$ cat config.mk
export PLATFORM = asap7
export DESIGN_NAME = prefix_rr_arbiter
export DESIGN_NICKNAME = d
export VERILOG_FILES = /design/src/rtl/prefix_rr_arbiter.sv
export SDC_FILE = /design/constraint.sdc
export NUM_CORES = 1
export LEC_CHECK = 0
export ABC_AREA = 1
export BUFFER_PORTS_ARGS = -buffer_cell BUFx2_ASAP7_75t_R
export CORE_MARGIN = 1
export CORE_UTILIZATION = 40
export CORNER = BC
export CTS_BUF_LIST = BUFx4_ASAP7_75t_R
export CTS_CLUSTER_DIAMETER = 50
export CTS_CLUSTER_SIZE = 14
export DETAILED_ROUTE_END_ITERATION = 10
export PLACE_DENSITY = 0.63
export SYNTH_ARGS = -nofsm -noshare
export SYNTH_HDL_FRONTEND = slang
export SYNTH_SLANG_ARGS = --single-unit
$ cat constraint.sdc
# times in ps, capacitances in fF
create_clock -name clock -period 330 [get_ports clock]
set_input_delay 33 -clock clock [delete_from_list [all_inputs] [get_ports clock]]
set_output_delay 33 -clock clock [all_outputs]
set_load 1 [all_outputs]
$ cat src/rtl/prefix_rr_arbiter.sv
`default_nettype none
// +----------------------------------------------------------------------------
// | prefix_rr_arbiter: round-robin arbiter onto one registered valid/ready
// | channel; tags each beat with its source and counts output handshakes.
// | Revision: 1.0
// +----------------------------------------------------------------------------
module prefix_rr_arbiter #(
  parameter  int NUM_REQ = 4,
  parameter  int DATA_W  = 8,
  localparam int SRC_W   = (NUM_REQ > 1) ? $clog2(NUM_REQ) : 1
) (
  input  logic                      clock,
  input  logic                      reset,
  input  logic [NUM_REQ-1:0]        in_valid,
  output logic [NUM_REQ-1:0]        in_ready,
  input  logic [NUM_REQ*DATA_W-1:0] in_bits_data_0,
  input  logic [NUM_REQ*DATA_W-1:0] in_bits_data_1,
  input  logic [NUM_REQ*DATA_W-1:0] in_bits_data_2,
  output logic                      out_valid,
  input  logic                      out_ready,
  output logic [DATA_W-1:0]         out_bits_data_0,
  output logic [DATA_W-1:0]         out_bits_data_1,
  output logic [DATA_W-1:0]         out_bits_data_2,
  output logic [SRC_W-1:0]          out_src,
  output logic [31:0]               xfer_count
);

  logic [SRC_W-1:0] ptr;
  logic [SRC_W-1:0] grant;
  logic [SRC_W:0]   idx;
  logic             any_valid;
  logic             slot_free;
  logic             accept;
  logic [31:0]      count;

  assign any_valid  = |in_valid;
  assign slot_free  = !out_valid || out_ready;
  assign accept     = slot_free && any_valid && !reset;
  assign xfer_count = count;

  // Scan from the farthest offset back to ptr so the nearest valid requester wins.
  always_comb begin
    grant = '0;
    idx   = '0;
    for (int k = NUM_REQ - 1; k >= 0; k--) begin
      idx = {1'b0, ptr} + (SRC_W + 1)'(k);
      if (idx >= (SRC_W + 1)'(NUM_REQ)) begin
        idx = idx - (SRC_W + 1)'(NUM_REQ);
      end
      if (in_valid[idx[SRC_W-1:0]]) begin
        grant = idx[SRC_W-1:0];
      end
    end
  end

  always_comb begin
    in_ready = '0;
    if (accept) begin
      in_ready[grant] = 1'b1;
    end
  end

  always_ff @(posedge clock) begin
    if (reset) begin
      out_valid       <= 1'b0;
      out_bits_data_0 <= '0;
      out_bits_data_1 <= '0;
      out_bits_data_2 <= '0;
      out_src         <= '0;
      ptr             <= '0;
      count           <= '0;
    end else begin
      if (out_valid && out_ready) begin
        count <= count + 32'd1;
      end
      if (accept) begin
        out_valid       <= 1'b1;
        out_bits_data_0 <= in_bits_data_0[int'(grant)*DATA_W +: DATA_W];
        out_bits_data_1 <= in_bits_data_1[int'(grant)*DATA_W +: DATA_W];
        out_bits_data_2 <= in_bits_data_2[int'(grant)*DATA_W +: DATA_W];
        out_src         <= grant;
        ptr             <= (grant == SRC_W'(NUM_REQ - 1)) ? '0 : grant + SRC_W'(1);
      end else if (out_ready) begin
        out_valid <= 1'b0;
      end
    end
  end

endmodule
`default_nettype wire
==> out/results.txt <==
Setup repair after global routing left no endpoint under its margin. Synthesis produced a netlist with a net count of 777. Based on the critical path, the design can be clocked at up to 3.215 GHz. For this design the top-level I/O count stands at 166. In this run the mean area of a mapped cell was 0.1052 µm².

In this run the static leakage power is 48.98 nW. The count of cells in the finished layout, fillers not included, comes to 937. The shortest period the worst path allows is 311.1 ps.

The final layout contains routed wiring with a total length of 1548 µm. The tools report the type of element capturing the critical path as an output pin. Once placement finished, the instance area stood at 83.75 µm².

The final-report hold violation count was 0; the proportion of synthesized flip-flops having asynchronous set or reset was 0%. Global routing consumed, over all layers together, 8.383% of the routing resources. The largest single stage delay on the critical path is 51 ps.

The worst hold path belongs to the class input port to flop. At the pin with the least slew margin, the transition time is 148.6 ps. The worst-case IR drop observed on VDD is 0.009169 V.

TritonCTS built the clock tree. The most used flip-flop cell after synthesis is DFFHQNx1_ASAP7_75t_R. The number of pins exceeding their max-slew limit in the final report came out at 0. Across all register-to-register paths, the minimum setup slack is 38 ps. At the worst endpoint, the required time is 297 ps. The placed cell count was 915.

The netlist area before placement was 70.89 µm²; the number of distinct library cells after synthesis was 30. The largest fanout on the critical path was 25. The area of the die is 234.5 µm², and the die outline height is 15.31 µm.

The area of the placeable core was 175.7 µm². The critical path's slowest cell is DFFHQNx2_ASAP7_75t_R. The count of buffers added on input and output ports is 165. The synthesized design contains 61 register bits.

In this run, CTS created clock tree buffers numbering 9. Across the run, the number of max-cap violations was 0. For the weighted congestion reported at the end of routability-driven placement, the log shows 0.5810. M2 is the most crowded layer.

The M3 global-route usage was 15.35%. By area the synthesized netlist is led by DFFHQNx1_ASAP7_75t_R (25%), OAI21x1_ASAP7_75t_R (16%), NOR2x1_ASAP7_75t_R (12%). The tools report the count of routing violations after the opening detailed-route iteration as 67.

Detailed routing inserted a total of 5,558 vias. The buffers plus inverters on the worst setup path works out to 3. Registers take 17.80 µm². The multi-input combinational cells in the finished layout cover a total of 42.68 µm². For the instance count of the mapped netlist, the log shows 674. The level count of the clock H-tree was 3; the number of iterations in the first detailed-routing pass was 2. After detailed routing, the number of remaining DRC violations is 0. The global-route wire length before repair came out at 2510 µm. The final critical-path share of the clock period is 94.26%. Summed over all instances, the cell type with the most area after synthesis is DFFHQNx1_ASAP7_75t_R. The average routed wire per standard cell came out at 1.652 µm. For this run, global-route usage on M4 was measured as 5.544%. The signed area change from the synthesized netlist to the final layout was 21.02%.

The type of the worst setup path is flop to output pin. Entering global routing, the biggest net connects 50 pins. Measured along the x axis, the die boundary spans 15.31 µm. In the routed layout, each cell is associated on average with a via count of 5.932. In the final design database the tool counted 937 nets. Power spread over the standard cell area amounts to 21,170 nW/µm². With fillers left out, the area of the finished cells amounts to 85.79 µm².

The filler cells instantiated in the layout total 1,058. For this design, the sink count on the clock tree is 61. After clock tree synthesis, the clock-pin slew on the worst setup and hold paths is 16 ps. The count of nets left with antenna violations once routing finished came out at 0. In this run the deepest clock path goes through 2 buffers. After floorplanning, the core was divided into 49 placement rows.

For the pre-CTS setup slack, the log shows 57.15 ps. Walking the worst path, the cells encountered are BUFx6f, NOR2x1, NOR2x2, NOR2x1, NOR2x1, NAND2x1, NOR2x1, OAI21x1, BUFx10, AND3x1, BUFx2. Share of the synthesized area in the top cell type: 25.09%. For this configuration, the core starts out at a cell density of 40.34%. The number of antenna diodes in the final layout is 0.

For the final database, setup skew stands at 2.885 ps. Summed over all nets, the half-perimeter wirelength after detailed placement is 1227 µm. Data on the critical path arrives at its endpoint at 278 ps. The yosys synthesis warning count was 1. The critical path startpoint category was a flop. Sequential cells were found to cover 25.09% of the synthesized design area.

The root buffer cell chosen for the clock tree is BUFx4_ASAP7_75t_R. The relative max-transition margin is 53.58%, and the M2 layer usage reported by global route is 17.15%. The flow ran to the end, and the final reports show no timing, DRC or antenna violations.

Setup slack on the critical path of the routed design comes to 18.94 ps. Number of global-route vias before repair: 5,477. By instance count, the cell type seen most on the critical path is NOR2x1_ASAP7_75t_R. For the clock network latency to the later pin of the worst-skew pair, the log shows 46 ps. Global routing finished with a remaining overflow of 0. The cell type group with the largest total delay on the critical path is simple AND/OR/NAND/NOR gates.

Of the cells placed in the final design, the portion with a size suffix greater than 1 is 31.59%. Setup violations remaining at the end of the flow were counted as 0. After routing, the total negative slack on setup checks comes to 0 ps.
## registers in the layout, summed over array words and instances, names as in the netlist
name             count
xfer_count          32
ptr                  2
out_bits_data_1      8
out_src              2
out_bits_data_2      8
out_valid            1
out_bits_data_0      8
## power breakdown
group | switching [W] | internal (W)
combinational | 0.000719 | 0.000484
sequential | 0.0000351 | 0.000386
clock | 0.000107 | 0.0000850
## through the flow
stage | utilization (%) | hold WS (ps) | total power (W)
2_1_floorplan | - | 37.00 | 0.001512
3_3_place_gp | 47.65 | 41.48 | 0.001613
3_5_place_dp | 47.65 | 42.50 | 0.001617
4_1_cts | 48.60 | 0.02704 | 0.001805
5_1_grt | 48.81 | 7.272 | 0.001896
6_report | 48.81 | 10.28 | 0.001816
## final timing paths
kind	to	from	depth (start not counted)
worst max-delay path	in_ready[3]	ptr[0]$_SDFFE_PP0P_	11
worst min-delay path	out_bits_data_2[6]$_SDFFE_PP0P_	in_bits_data_2[30]	5
worst max register to register	out_bits_data_0[1]$_SDFFE_PP0P_	ptr[0]$_SDFFE_PP0P_	13
worst min register to register	xfer_count[1]$_SDFFE_PP0P_	xfer_count[1]$_SDFFE_PP0P_	1
## timing repair
item,4_1_cts,5_1_grt
endpoints found under the hold margin,3,1
resized for setup,0,5
hold buffers,3,1
setup buffers,0,1
endpoints found under the setup margin,0,1
## cells in the mapped netlist (2+ instances only)
cell                  count
AND4x1_ASAP7_75t_R        5
AOI21x1_ASAP7_75t_R      39
OR3x1_ASAP7_75t_R        21
BUFx2_ASAP7_75t_R        19
OR4x1_ASAP7_75t_R         6
INVx2_ASAP7_75t_R         2
NAND3x1_ASAP7_75t_R       3
AOI211x1_ASAP7_75t_R      2
XOR2x2_ASAP7_75t_R        2
NOR3x1_ASAP7_75t_R        4
AND2x4_ASAP7_75t_R       11
AND2x2_ASAP7_75t_R       28
BUFx3_ASAP7_75t_R         4
OA21x2_ASAP7_75t_R       18
OA211x2_ASAP7_75t_R       3
AO21x1_ASAP7_75t_R       20
AND3x1_ASAP7_75t_R       23
NOR2x1_ASAP7_75t_R       94
BUFx4f_ASAP7_75t_R        3
OAI21x1_ASAP7_75t_R      99
DFFHQNx1_ASAP7_75t_R     61
BUFx6f_ASAP7_75t_R        6
NAND2x1_ASAP7_75t_R      33
INVx1_ASAP7_75t_R       162
## kinds of logic (layout without fill, tap and decap cells)
| family | count (synthesis) | in the layout | share of synthesized area (%) |
|---|---|---|---|
| and+or+nand+nor | 231 | 231 | 30.52 |
| xor gates and xnor gates | 4 | 4 | 0.9255 |
| buffers and inverters | 197 | 362 | 14.71 |
| DFF | 61 | 61 | 25.09 |
| AOI/OAI and AO/OA | 181 | 181 | 28.75 |
## placed cells by master (no fill, tap or decap)
cell type and count:
OR4x1_ASAP7_75t_R 6, AND2x2_ASAP7_75t_R 28, AND3x1_ASAP7_75t_R 23, NAND2x1_ASAP7_75t_R 33
OR5x1_ASAP7_75t_R 1, INVx2_ASAP7_75t_R 5, BUFx4_ASAP7_75t_R 11, INVx3_ASAP7_75t_R 2
INVx1_ASAP7_75t_R 162, AO21x1_ASAP7_75t_R 20, BUFx3_ASAP7_75t_R 8, AND2x4_ASAP7_75t_R 11
XOR2x1_ASAP7_75t_R 1, BUFx10_ASAP7_75t_R 1, AND5x1_ASAP7_75t_R 1, DFFHQNx1_ASAP7_75t_R 60
OA21x2_ASAP7_75t_R 18, AOI21x1_ASAP7_75t_R 39, NAND3x1_ASAP7_75t_R 3, AND4x1_ASAP7_75t_R 5
OAI21x1_ASAP7_75t_R 99, NOR3x1_ASAP7_75t_R 4, BUFx6f_ASAP7_75t_R 4, NOR2x1_ASAP7_75t_R 94
OA211x2_ASAP7_75t_R 3, NOR2x2_ASAP7_75t_R 1, AOI211x1_ASAP7_75t_R 2, OR3x1_ASAP7_75t_R 21
XNOR2x2_ASAP7_75t_R 1, DFFHQNx2_ASAP7_75t_R 1, XOR2x2_ASAP7_75t_R 2, BUFx2_ASAP7_75t_R 169
## layer usage
layer  wire (µm)  vias to the layer above
M7             0                        -
M6             0                        0
M5            84                        0
M4           204                       86
M3           675                      258
M2           585                     2802
M1             -                     2412
## cell type report
cell class	count	share of cell area, %
clock inverters	5	0.3739
well taps	98	3.331
flip-flops and latches	61	20.75
inverters	164	8.396
clock buffers	11	1.309
repair buffers	182	16.09
multi-input cells	416	49.75
## worst reg2reg max path: cells and delay by family (launching register included)
family                 cells  stage delay (ps)
AO/OA/AOI/OAI              2               25
flip-flops                 1               51
AND/OR/NAND/NOR            8              152
buffers and inverters      3               54
Power figures use the tool's default switching activity.
